$ cat config.mk
export PLATFORM = asap7
export DESIGN_NAME = des_block_packer_flat
export DESIGN_NICKNAME = d
export VERILOG_FILES = /design/src/rtl/des_pkg.sv /design/src/rtl/des_block_packer_if.sv /design/src/rtl/des_block_packer.sv /design/src/flat_wrapper.sv
export SDC_FILE = /design/constraint.sdc
export NUM_CORES = 1
export LEC_CHECK = 0
export BUFFER_PORTS_ARGS = -buffer_cell BUFx2_ASAP7_75t_R
export CAP_MARGIN = 10
export CORE_MARGIN = 1.5
export CORE_UTILIZATION = 25
export CORNER = TC
export CTS_CLUSTER_SIZE = 20
export DETAILED_ROUTE_END_ITERATION = 8
export PLACE_DENSITY_LB_ADDON = 0.12
export SKIP_CTS_REPAIR_TIMING = 1
export SYNTH_ARGS = -nofsm -noshare
export SYNTH_HDL_FRONTEND = slang
export SYNTH_SLANG_ARGS = --single-unit
export TNS_END_PERCENT = 10
$ cat constraint.sdc
# times in ps, capacitances in fF
create_clock -name clk -period 680 [get_ports clk]
set_input_delay 136 -clock clk [delete_from_list [all_inputs] [get_ports clk]]
set_output_delay 136 -clock clk [all_outputs]
set_load 1 [all_outputs]
$ cat src/rtl/des_pkg.sv
// Shared DES block constants, packer state encoding and bit-order helper.
// Imported by the block packer and its interface.
package des_pkg;

  localparam int DES_BLK_W     = 64;
  localparam int DES_BLK_BYTES = 8;

  typedef enum logic [1:0] {
    FILL = 2'd0,
    PAD  = 2'd1,
    HOLD = 2'd2
  } packer_state_t;

  // Reverses bit order so byte bit 7 lands on the lowest DES bit index of its lane.
  function automatic logic [7:0] bitrev8(input logic [7:0] b);
    logic [7:0] r;
    r = '0;
    for (int i = 0; i < 8; i++) begin
      r[i] = b[7-i];
    end
    return r;
  endfunction

endpackage

$ cat src/rtl/des_block_packer_if.sv
// Byte-in / block-out handshake bundle of the DES block packer.
// The packer takes the slave side; the byte source and block consumer take master.
interface des_block_packer_if;
  import des_pkg::*;

  logic [7:0]           in_data;
  logic                 in_valid;
  logic                 in_last;
  logic                 in_ready;
  logic [DES_BLK_W-1:0] out_block;
  logic [3:0]           out_nbytes;
  logic                 out_last;
  logic                 out_valid;
  logic                 out_ready;

  modport slave (
    input  in_data, in_valid, in_last, out_ready,
    output in_ready, out_block, out_nbytes, out_last, out_valid
  );

  modport master (
    output in_data, in_valid, in_last, out_ready,
    input  in_ready, out_block, out_nbytes, out_last, out_valid
  );

endinterface

$ cat src/rtl/des_block_packer.sv
// Packs a byte stream into 64-bit DES blocks (DES bit numbering) with optional
// PKCS#5 padding; one output holding register, valid/ready on both sides.
module des_block_packer
  import des_pkg::*;
#(
  parameter bit PAD_EN     = 1'b1,
  parameter bit DES_BITORD = 1'b1
) (
  input  logic              clk,
  input  logic              rst,
  des_block_packer_if.slave bus
);

  localparam logic [1:0] ST_FILL = FILL;
  localparam logic [1:0] ST_PAD  = PAD;
  localparam logic [1:0] ST_HOLD = HOLD;

  logic [1:0]           state_reg;
  logic [2:0]           cnt_reg;
  logic [DES_BLK_W-1:0] block_reg;
  logic [DES_BLK_W-1:0] block_next;
  logic [3:0]           nbytes_reg;
  logic                 last_reg;
  logic                 pad_pending_reg;

  logic                 in_xfer;
  logic                 out_xfer;
  logic [7:0]           pad_byte;
  logic [7:0]           data_lane;
  logic [7:0]           pad_lane;
  logic [7:0]           full_pad_lane;

  function automatic logic [7:0] lane_ord(input logic [7:0] b);
    return DES_BITORD ? bitrev8(b) : b;
  endfunction

  assign bus.in_ready = (state_reg == ST_FILL) & ~rst;
  assign in_xfer      = bus.in_valid & bus.in_ready;
  assign out_xfer     = (state_reg == ST_HOLD) & bus.out_ready;

  // PKCS#5 pad value is the number of pad bytes; cnt is 1..7 while in PAD.
  assign pad_byte      = PAD_EN ? {4'd0, 4'd8 - {1'b0, cnt_reg}} : 8'h00;
  assign data_lane     = lane_ord(bus.in_data);
  assign pad_lane      = lane_ord(pad_byte);
  assign full_pad_lane = lane_ord(8'h08);

  generate
    for (genvar gi = 0; gi < DES_BLK_BYTES; gi++) begin : g_lane
      assign block_next[8*gi +: 8] =
          (in_xfer && cnt_reg == 3'(gi))                 ? data_lane     :
          (state_reg == ST_PAD && 3'(gi) >= cnt_reg)     ? pad_lane      :
          (out_xfer && pad_pending_reg)                  ? full_pad_lane :
                                                           block_reg[8*gi +: 8];
    end
  endgenerate

  always_ff @(posedge clk) begin
    if (rst) begin
      state_reg       <= ST_FILL;
      cnt_reg         <= 3'd0;
      block_reg       <= '0;
      nbytes_reg      <= 4'd0;
      last_reg        <= 1'b0;
      pad_pending_reg <= 1'b0;
    end else begin
      block_reg <= block_next;
      case (state_reg)
        ST_FILL: begin
          if (in_xfer) begin
            cnt_reg <= cnt_reg + 3'd1;
            if (cnt_reg == 3'd7) begin
              // Full block: with padding, a last-byte block is followed by a full pad block.
              state_reg       <= ST_HOLD;
              nbytes_reg      <= 4'd8;
              last_reg        <= PAD_EN ? 1'b0 : bus.in_last;
              pad_pending_reg <= PAD_EN ? bus.in_last : 1'b0;
            end else if (bus.in_last) begin
              state_reg <= ST_PAD;
            end
          end
        end
        ST_PAD: begin
          nbytes_reg <= {1'b0, cnt_reg};
          last_reg   <= 1'b1;
          state_reg  <= ST_HOLD;
        end
        ST_HOLD: begin
          if (bus.out_ready) begin
            cnt_reg <= 3'd0;
            if (pad_pending_reg) begin
              nbytes_reg      <= 4'd0;
              last_reg        <= 1'b1;
              pad_pending_reg <= 1'b0;
            end else begin
              state_reg <= ST_FILL;
            end
          end
        end
        default: state_reg <= ST_FILL;
      endcase
    end
  end

  assign bus.out_block  = block_reg;
  assign bus.out_nbytes = nbytes_reg;
  assign bus.out_last   = last_reg;
  assign bus.out_valid  = (state_reg == ST_HOLD);

endmodule

$ cat src/flat_wrapper.sv
// flat-port wrapper written by rule: the top's interface ports become plain ports
module des_block_packer_flat import des_pkg::*;
#(
  parameter bit PAD_EN     = 1'b1,
  parameter bit DES_BITORD = 1'b1
)
  (clk, rst, bus_in_data, bus_in_valid, bus_in_last, bus_out_ready, bus_in_ready, bus_out_block, bus_out_nbytes, bus_out_last, bus_out_valid);
  des_block_packer_if bus_i ();
  input  logic clk;
  input  logic rst;
  input wire logic [$bits(bus_i.in_data)-1:0] bus_in_data;
  input wire logic [$bits(bus_i.in_valid)-1:0] bus_in_valid;
  input wire logic [$bits(bus_i.in_last)-1:0] bus_in_last;
  input wire logic [$bits(bus_i.out_ready)-1:0] bus_out_ready;
  output wire logic [$bits(bus_i.in_ready)-1:0] bus_in_ready;
  output wire logic [$bits(bus_i.out_block)-1:0] bus_out_block;
  output wire logic [$bits(bus_i.out_nbytes)-1:0] bus_out_nbytes;
  output wire logic [$bits(bus_i.out_last)-1:0] bus_out_last;
  output wire logic [$bits(bus_i.out_valid)-1:0] bus_out_valid;
  assign bus_i.in_data = bus_in_data;
  assign bus_i.in_valid = bus_in_valid;
  assign bus_i.in_last = bus_in_last;
  assign bus_i.out_ready = bus_out_ready;
  assign bus_in_ready = bus_i.in_ready;
  assign bus_out_block = bus_i.out_block;
  assign bus_out_nbytes = bus_i.out_nbytes;
  assign bus_out_last = bus_i.out_last;
  assign bus_out_valid = bus_i.out_valid;
  des_block_packer #(.PAD_EN(PAD_EN), .DES_BITORD(DES_BITORD)) u_core (.clk(clk), .rst(rst), .bus(bus_i));
endmodule
# After elaboration in Yosys (flattened, before gate mapping)
# Cells that the tools add are included.
# word_totals
regBits,75
latchBits,0
mem_bits_rw,0
rom_bits,0
in_bits,13
elab_cells,113
mem_count,0
# classes
n_addsub,2
multipliers,0
div_mod_pow,0
magnitude_cmp,7
eq_ne,15
shifts,0
mux,40
bitwise_logic,4
n_reduce_logical,32
# op_table
operator,count
2-to-1 mux 8 bit,17
nonzero test 3 bit,9
logical AND 1 bit,16
2-to-1 mux 4 bit,4
equality test 3 bit (second input constant),4
case mux 4 bit (3 select lines),1
2-to-1 mux 2 bit,5
>= comparator 3 bit (first input constant),3
AND reduction 4 bit,2
2-to-1 mux 1 bit,7
equality test 3 x 2 -> 1 bit (second input constant),2
>= comparator 1 x 3 -> 1 bit (first input constant),2
>= comparator 2 x 3 -> 1 bit (first input constant),2
2-to-1 mux 3 bit,2
inequality test 2 bit (second input constant),3
case mux 2 bit (3 select lines),1
case mux 3 bit (2 select lines),1
AND reduction 5 bit,1
inequality test 2 x 1 -> 1 bit (second input constant),2
subtractor 4 x 3 -> 4 bit (first input constant),1
adder 3 x 1 -> 3 bit (second input constant),1
AND 1 bit,3
equality test 3 x 1 -> 1 bit (second input constant),1
zero test 3 bit,1
other kinds (9),9

# Longest topological paths before layout
# Gate-level depths: netlist (run 1).
# depth
word_depth,6
mapped_depth,8
mapped_depth_nobuf,5

# Worst setup path after synthesis (run 1)
# Ideal clock, no wire load.
# synth_timing
kind,input to register
start,input bus_in_valid
end,register u_core.block_reg[20] (netlist: u_core.bus.out_block[20])
setup_time_ps,20.7
arrival_time_ps,303.9
required_time_ps,659.3
setup_slack_ps,355.4
cell_stages,5
path_buffers,1
path_cell_list,BUFx4 -> AND4x2 -> AOI221x1 -> AO221x1 -> NOR2x1
# synth_between
elab_chain_cells,3
elab_cells_between_ends,4
classes_between,1 x mux; 1 x bitwise; 2 x reduce/logical
# synth_lines
item,line,text
start: declaration,flat_wrapper.sv:12,input wire logic [$bits(bus_i.in_valid)-1:0] bus_in_valid;
AND 1 bit *,des_block_packer.sv:38,assign in_xfer = bus.in_valid & bus.in_ready;
logical AND 1 bit *,des_block_packer.sv:50,(in_xfer && cnt_reg == 3'(gi)) ? data_lane :
nonzero test 3 bit (no source line) or 2-to-1 mux 8 bit (tied branches),--,
end signal: assignment,des_block_packer.sv:66,block_reg <= block_next;
end: declaration,des_block_packer.sv:20,logic [DES_BLK_W-1:0] block_reg;
# Every way passes the cells marked *; elsewhere a longest branch is shown, timed or not.
# A chain may end at the register's enable or synchronous reset.

# Final worst setup path (run 1)
# layout_timing
start,input rst
end,output bus_in_ready
# layout_between
elab_chain_cells,2
# layout_lines
item,line,text
start: declaration,flat_wrapper.sv:10,input logic rst;
NOT 1 bit,des_block_packer.sv:37,assign bus.in_ready = (state_reg == ST_FILL) & ~rst;
AND 1 bit,des_block_packer.sv:37,
end: declaration,flat_wrapper.sv:15,output wire logic [$bits(bus_i.in_ready)-1:0] bus_in_ready;
# No other way between the ends.

==> results.toml, run 1 <==
[yosys]
syn_area_um2 = 51.6
synth_top_area_share_pct = 42.4
ys_seq_area_share_pct = 42.4
yosysTopAreaCell = "DFFHQNx1"
syn_inst = 402
syn-num-nets = 415
synth_cell_type_count = 38
asyncSetResetFlopFracSynth_pct = 0
ys_warn_count = 1
synth_area_leaders = "DFFHQNx1 (42%), AO32x1 (7.9%), INVx1 (7.2%)"
synth_seq_cells = 75
synth_top_flop_cell = "DFFHQNx1"
avgSynthCellArea_um2 = 0.128

[sta]
fmax_ghz = 2.02
tns_ps = 0
setup_violations = 0
slew_headroom_pct = 54.6
period_needed_ps = 494
slew_violations = 0
tightest_slew_ps = 145
holdWs_ps = 52.6
final.period_utilization_pct = 72.7
fin_worst_skew_ps = 3.97
rsz0062_at_grt = "no"
hold_viol = 0

[drt]
wl_m2_um = 606
drt_wl_total_mm = 1.45
drtPass1Iterations = 4
dr_wl_m3_um = 678
wl_per_cell_um = 2.48
drtAntennaViolNets = 0
drt_iter0_markers = 93
via_count = 3970
route.m4.wl_um = 110
via_per_inst = 6.81
drc_errors = 0
maxUsedRoutingLayer = "M5"

[die]
ios = 84
fp-row-count = 52
core_area_um2 = 201
die_area_um2 = 301
die_y_um = 17.4
start_util_pct = 25.7
die_x_um = 17.4

[critical_path]
worstPathMaxFanout = 43
cp.required_ps = 544
r2r-end = "u_core.bus.out_block[60]"
arrival_ps = 358
rr_worst_depth = 5
crit_type = "in2out"
r2r_setup_slack_ps = 299
reg2reg_from = "u_core.state_reg[1]"
start_kind = "primary input"
cp-end-kind = "output pin"

[pwr]
p_total_uw = 264
vdd_ir_drop_max_mv = 1.08
power.density_nw_per_um2 = 4370
leakage_nw = 57.6

[worst_hold_path]
hold_depth = 1
min_to = "u_core.bus.out_block[39]"
hp-class = "reg2reg"
min_from = "u_core.bus.out_block[39]"

[finish]
antenna_cells = 0
final_cell_mix = "INVx1 (85), BUFx2 (84), DFFHQNx1 (75)"
fin_cells = 583
area_growth_pct = 17.3
fin_util_pct = 30.1
ff_latch_area_um2 = 21.9
nets = 487
largest_reg_flops = 64
multi_input_area_um2 = 23.9
fillers = 992
final_common_cell = "INVx1"
drive_above_1_share_pct = 37.0

[grt]
grt_use_total_pct = 5.84
gr-total-overflow = 0
first_global_vias = 3643
grt_max_degree = 44
grt_pass1_wl_mm = 2.17

[clocking]
cts_made_buffers = 9
cts_buffer_depth = 2
clk_pin_slew_ps = 25
h-tree-depth = 3
cts_sinks = 75
tritoncts = "done"
insertion_delay_ps = 64
root_buffer = "BUFx4"

[place]
dp_hpwl_mm = 1.07
post-place-cells = 567
io_buffer_count = 83
gp_congestion = 0.533

[status]
status = "finished clean"

[flow_run]
max_cap_violations = 0
[cells in the mapped netlist (all sizes together) (4+ instances only)]
cell type and n:
INV 87, DFFHQN 75, AND2 36, AO32 35
BUF 23, NOR2 18, OA21 18, AO21 12
AND3 11, NAND2 11, OAI22 10, OR3 7
AND4 6, AO221 6, AOI21 6, OA211 6
AND5 5, AOI211 5, OA22 5, AOI221 4
[metal layers]
metal	GRT usage, %	vias up
M7	0	-
M6	0	0
M5	1.87	0
M4	2.08	68
M3	11.0	227
M2	13.6	2141
M1	-	1534
[stage by stage]
| stage | area [µm²] | setup WS (ps) |
|---|---|---|
| after floorplan | 51.6 | 355 |
| after global placement | 58.8 | 185 |
| after detailed placement | 58.8 | 183 |
| after CTS | 60.5 | 183 |
| after global routing | 60.5 | 172 |
| final | 60.5 | 186 |
[cell type report]
class,instances,area share (%)
Clock inverter,2,0.313
Sequential cell,75,36.2
Clock buffer,14,2.55
Tap cell,104,5.01
Inverter,87,6.36
Multi-Input combinational cell,217,39.5
Timing Repair Buffer,84,10.1
[logic make-up (layout without fill, tap and decap cells)]
logic type / after synthesis / after routing / synth area share (%)
compound gates: 115 / 115 / 27.7
xor+xnor: 2 / 2 / 0.622
buf+inv: 110 / 187 / 11.3
flops: 75 / 75 / 42.4
simple gates: 100 / 100 / 18.0
[worst max-delay path, stage by stage]
cell	delay, ps
BUFx2	67
INVx3	77
AND2x2	47
BUFx2	21
[report_power, final]
group | switching (mW) | total [mW] | internal (mW)
registers | 0.00361 | 0.140 | 0.136
clock network | 0.0476 | 0.0886 | 0.0410
logic | 0.0211 | 0.0359 | 0.0147
total | 0.0723 | 0.264 | 0.192
[how the worst max path moves through the flow]
stage	endpoint	startpoint	slack, ps
after floorplan	u_core.bus.out_block[20]	bus_in_valid	355
after global placement	bus_in_ready	rst	185
after detailed placement	bus_in_ready	rst	183
after CTS	bus_in_ready	rst	183
after global routing	bus_in_ready	rst	172
final	bus_in_ready	rst	186
Note: power is estimated with default switching activity, not from simulation.
==> run 2, diff against run 1 <==
ABC_AREA = 1   (was not set)
clock period = 420 ps   (was 680 ps; I/O delays follow)
==> results.toml, run 2 <==
[die]
start_util_pct = 25.6
fp-row-count = 58
die_area_um2 = 362
die_x_um = 19.0
ios = 84
die_y_um = 19.0
core_area_um2 = 250

[drt]
via_count = 4266
drt_iter0_markers = 52
wl_per_cell_um = 2.27
drtPass1Iterations = 4
drc_errors = 0
drt_wl_total_mm = 1.57
via_per_inst = 6.17
drtAntennaViolNets = 0

[yosys]
synth_top_flop_cell = "DFFHQNx1"
syn_inst = 498
synth_cell_type_count = 26
syn-num-nets = 511
avgSynthCellArea_um2 = 0.129
ys_seq_area_share_pct = 34.1
ys_warn_count = 1
yosysMostFrequentCell = "AOI21x1"
syn_area_um2 = 64.2
synth_seq_cells = 75
yosysTopAreaCell = "DFFHQNx1"
synth_area_leaders = "DFFHQNx1 (34%), AOI21x1 (16%), NAND3x1 (15%)"
synth_top_area_share_pct = 34.1
synthTopCellsByCount = "AOI21x1 (89), INVx1 (87), DFFHQNx1 (75), NAND3x1 (62), NAND2x1 (57)"
asyncSetResetFlopFracSynth_pct = 0

[clocking]
h-tree-depth = 3
clk_pin_slew_ps = 24
tritoncts = "done"
root_buffer = "BUFx4"
cts_sinks = 75
insertion_delay_ps = 64
cts_buffer_depth = 2
cts_made_buffers = 9

[worst_hold_path]
min_to = "u_core.state_reg[0]"
min_from = "bus_in_last"
hp-class = "in2reg"
hold_depth = 3

[grt]
grt_max_degree = 36
first_global_vias = 4115
grt_pass1_wl_mm = 2.40
grt_use_total_pct = 5.38
gr-total-overflow = 0

[sta]
holdWs_ps = 47.1
fin_worst_skew_ps = 3.84
hold_viol = 0
tns_ps = 0
fmax_ghz = 2.55
period_needed_ps = 392
rsz0062_at_grt = "no"
slew_violations = 0
tightest_slew_ps = 163
final.period_utilization_pct = 93.2
slew_headroom_pct = 49.0
setup_violations = 0

[critical_path]
cp_top_family = "simple AND/OR/NAND/NOR gates"
cp.required_ps = 477
critPathSlowestCell = "DFFHQNx1"
r2r-end = "u_core.bus.out_block[33]"
cp_cell_sequence = "NAND2x2, NOR3x2, NAND2x1, INVx1, NAND2x1, AOI21x1"
crit_type = "reg2reg"
worstPathMaxFanout = 15
reg2reg_from = "u_core.state_reg[0]"
cp-end-kind = "flip-flop"
r2r_setup_slack_ps = 28
crit_buf_inv = 1
cpMostUsedCell = "NAND2x1"
arrival_ps = 449
start_kind = "flip-flop"
rr_worst_depth = 6
worst_path_largest_cell_delay_ps = 93

[place]
io_buffer_count = 83
place_area_um2 = 71.6
gp_congestion = 0.523
dp_hpwl_mm = 1.18
post-place-cells = 675

[finish]
fin_cells = 691
largest_reg_flops = 64
nets = 583
area_growth_pct = 14.2
antenna_cells = 0
final_cell_mix = "AOI21x1 (89), INVx1 (87), BUFx2 (83)"
final_common_cell = "AOI21x1"
design_area_um2 = 73.3
drive_above_1_share_pct = 25.2

[status]
status = "finished clean"

[pwr]
p_total_uw = 654
power.density_nw_per_um2 = 8920
vdd_ir_drop_max_mv = 1.72
leakage_nw = 66.5

[flow_run]
max_cap_violations = 0
==> run 2: cell count changes in the layout (fill, tap and decap cells not counted), sizes merged, moves of 7 or more <==
cell and delta:
AND2 -31, OA21 -9, NOR2 +23, NAND3 +61, OAI21 +8, OAI22 -10, NAND2 +53, AO32 -35
AOI21 +83, AO21 -7, INV +9
==> run 2: worst max path at each step <==
stage | start | end | slack [ps] | cells after the start
global placement | rst | u_core.bus.out_block[35] | 17 | 6
detailed placement | rst | u_core.bus.out_block[33] | 5 | 6
global route | u_core.state_reg[0] | u_core.bus.out_block[33] | 14 | 6
finish | u_core.state_reg[0] | u_core.bus.out_block[33] | 28 | 6
CTS | u_core.state_reg[0] | u_core.bus.out_block[33] | 30 | 6
floorplan | rst | u_core.bus.out_block[52] | 150 | 7
==> run 2: layer usage <==
layer | track usage (%) | routed length (µm) | part of all wire [%]
M7 | 0 | 0 | 0
M6 | 0 | 0 | 0
M5 | 2.24 | 75 | 4.8
M4 | 1.47 | 67 | 4.3
M3 | 10.3 | 722 | 46
M2 | 12.3 | 705 | 45
==> run 2: cell families (layout without fill, tap and decap cells) <==
family	after synthesis	count (layout)	synth area share, %
xor+xnor	1	1	0.250
simple gates	184	184	34.3
compound gates	115	115	20.6
buf+inv	123	200	10.8
flops	75	75	34.1
==> run 2: metrics by stage <==
stage,util (%),worst slack [ps]
finish,29.3,28.4
global route,29.3,13.6
CTS,29.3,29.9
detailed placement,28.6,4.81
global placement,28.6,17.1
floorplan,-,150
==> run 2: where the power goes <==
| part | total, mW | switching [mW] | leakage [nW] | internal, mW |
|---|---|---|---|---|
| clock | 0.146 | 0.0796 | 2.09 | 0.0664 |
| sequential | 0.264 | 0.0171 | 16.5 | 0.247 |
| combinational | 0.244 | 0.168 | 47.9 | 0.0759 |
==> run 2: final cells by class <==
cell class,count,area (µm²)
Inverter,96,4.42
Sequential cell,75,21.9
Timing Repair Buffer,88,6.50
Clock inverter,2,0.190
Fill cell,1235,177
Clock buffer,14,1.55
Multi-Input combinational cell,300,35.4
Tap cell,116,3.38
==> run 2: worst reg2reg max path, stage by stage, from the launching register on <==
cell	delay, ps
DFFHQNx1	93
NAND2x2	34
NOR3x2	50
NAND2x1	99
INVx1	65
NAND2x1	30
AOI21x1	14
==> run 3, diff against run 2 <==
ABC_CLOCK_PERIOD_IN_PS = 319   (was not set)
GPL_TIMING_DRIVEN = 0   (was not set)
clock period = 319 ps   (was 420 ps; I/O delays follow)
==> results.toml, run 3 (synthesized netlist as in run 2, its figures left out) <==
[grt]
grt_max_degree = 13
grt_pass1_wl_mm = 2.46
use_m2_pct = 12.6
grtUsagem3_pct = 10.9
busiest_layer = "M2"
gr-total-overflow = 0
grt_use_m4_pct = 1.41
grt_use_total_pct = 5.56
first_global_vias = 4257

[finish]
final_common_cell = "BUFx2"
fillers = 1244
fin_cells = 705
largest_reg_flops = 64
final_cell_mix = "BUFx2 (93), AOI21x1 (89), INVx1 (87)"
drive_above_1_share_pct = 27.0
nets = 597
antenna_cells = 0
area_growth_pct = 16.6

[sta]
fmax_ghz = 3.50
final.period_utilization_pct = 89.5
setup_violations = 0
fin_worst_skew_ps = 4.06
slew_violations = 0
slew_headroom_pct = 66.0
tns_ps = 0
rsz0062_at_grt = "no"
period_needed_ps = 285
tightest_slew_ps = 109
hold_viol = 0

[die]
ios = 84
core_area_um2 = 250
die_area_um2 = 362
die_x_um = 19.0
start_util_pct = 25.6
die_y_um = 19.0
fp-row-count = 58

[drt]
via_count = 4290
drt_wl_total_mm = 1.63
wl_per_cell_um = 2.32
via_per_inst = 6.09
drtAntennaViolNets = 0
drtPass1Iterations = 4
drc_errors = 0
drt_iter0_markers = 73

[clocking]
cts_made_buffers = 9
h-tree-depth = 3
clk_pin_slew_ps = 25
cts_buffer_depth = 2
cts_sinks = 75
insertion_delay_ps = 65
root_buffer = "BUFx4"
tritoncts = "done"

[pwr]
p_sw_share_pct = 39.8
power.density_nw_per_um2 = 11800
p_comb_share_pct = 39.6
p_switching_uw = 352
leakage_nw = 69.3
seqPwrFrac_pct = 38.0
p_int_uw = 533
vdd_ir_drop_max_mv = 2.36
p_clk_share_pct = 22.5

[critical_path]
critPathLaunch = "u_core.state_reg[1]"
reg2reg_from = "u_core.state_reg[1]"
start_kind = "flip-flop"
crit_type = "reg2out"
crit_end = "bus_out_valid"
r2r_setup_slack_ps = 42
worstPathMaxFanout = 7
cp.required_ps = 255
r2r-end = "u_core.bus.out_block[36]"
rr_worst_depth = 8
arrival_ps = 222
cp-end-kind = "output pin"

[status]
status = "finished clean"

[place]
io_buffer_count = 75
post-place-cells = 689
gp_congestion = 0.526
dp_hpwl_mm = 1.25

[worst_hold_path]
hp-class = "in2reg"

[flow_run]
max_cap_violations = 0
[run 3: changes by cell type in the layout (fill, tap and decap cells not counted)]
cell,before,now
BUFx3,6,5
BUFx10,1,2
INVx6,1,0
INVx5,0,1
BUFx2,83,93
BUFx6f,0,3
BUFx12f,0,1
[run 3: layout make-up]
cell class | count | area [µm²] | share of cell area, %
multi-input cells | 300 | 35.4 | 47.3
plain buffers | 27 | 2.49 | 3.33
flip-flops and latches | 75 | 21.9 | 29.2
well taps | 116 | 3.38 | 4.52
inverters | 96 | 4.42 | 5.90
clock inverters | 2 | 0.175 | 0.234
clock buffers | 14 | 1.63 | 2.18
repair buffers | 75 | 5.47 | 7.31
[run 3: routing by layer]
| metal | share of wire, % | wire length [µm] |
|---|---|---|
| M5 | 4.3 | 71 |
| M4 | 4.3 | 71 |
| M2 | 44 | 719 |
| M3 | 47 | 770 |
| M6 | 0 | 0 |
| M7 | 0 | 0 |
[run 3: worst min-delay path by stage]
| stage | start | endpoint | slack (ps) | cells after the start |
|---|---|---|---|---|
| floorplan | u_core.bus.out_last | u_core.bus.out_last | 58 | 1 |
| global placement | u_core.bus.out_last | u_core.bus.out_last | 64 | 1 |
| detailed placement | u_core.bus.out_last | u_core.bus.out_last | 65 | 1 |
| CTS | bus_in_last | u_core.state_reg[0] | 24 | 3 |
| global route | bus_in_last | u_core.state_reg[0] | 25 | 3 |
| finish | bus_in_last | u_core.state_reg[0] | 26 | 3 |
[run 3: worst max-delay path, stage by stage, from the launching register on]
cell and delay [ps]:
DFFHQNx1 57, BUFx6f 25, INVx2 17, NAND2x2 23, INVx1 11, BUFx2 20
[run 3: per-stage QoR]
step	hold slack (ps)	setup slack (ps)	cell area, µm²	total power [mW]	util, %
2_1_floorplan	58.2	67.5	64.2	0.637	-
3_3_place_gp	64.2	41.5	73.0	0.703	29.2
3_5_place_dp	65.4	40.7	73.0	0.705	29.2
4_1_cts	24.1	30.8	74.8	0.895	29.9
5_1_grt	24.9	18.6	74.8	0.920	29.9
6_report	26.0	33.6	74.8	0.885	29.9
[run 3: power by group through the flow]
stage                     clock network [mW]  logic (mW)  registers (mW)
after CTS                              0.203       0.357           0.336
after global placement                     0       0.355           0.349
after floorplan                            0       0.290           0.347
after global routing                   0.210       0.372           0.337
after detailed placement                   0       0.356           0.349
final                                  0.199       0.350           0.336
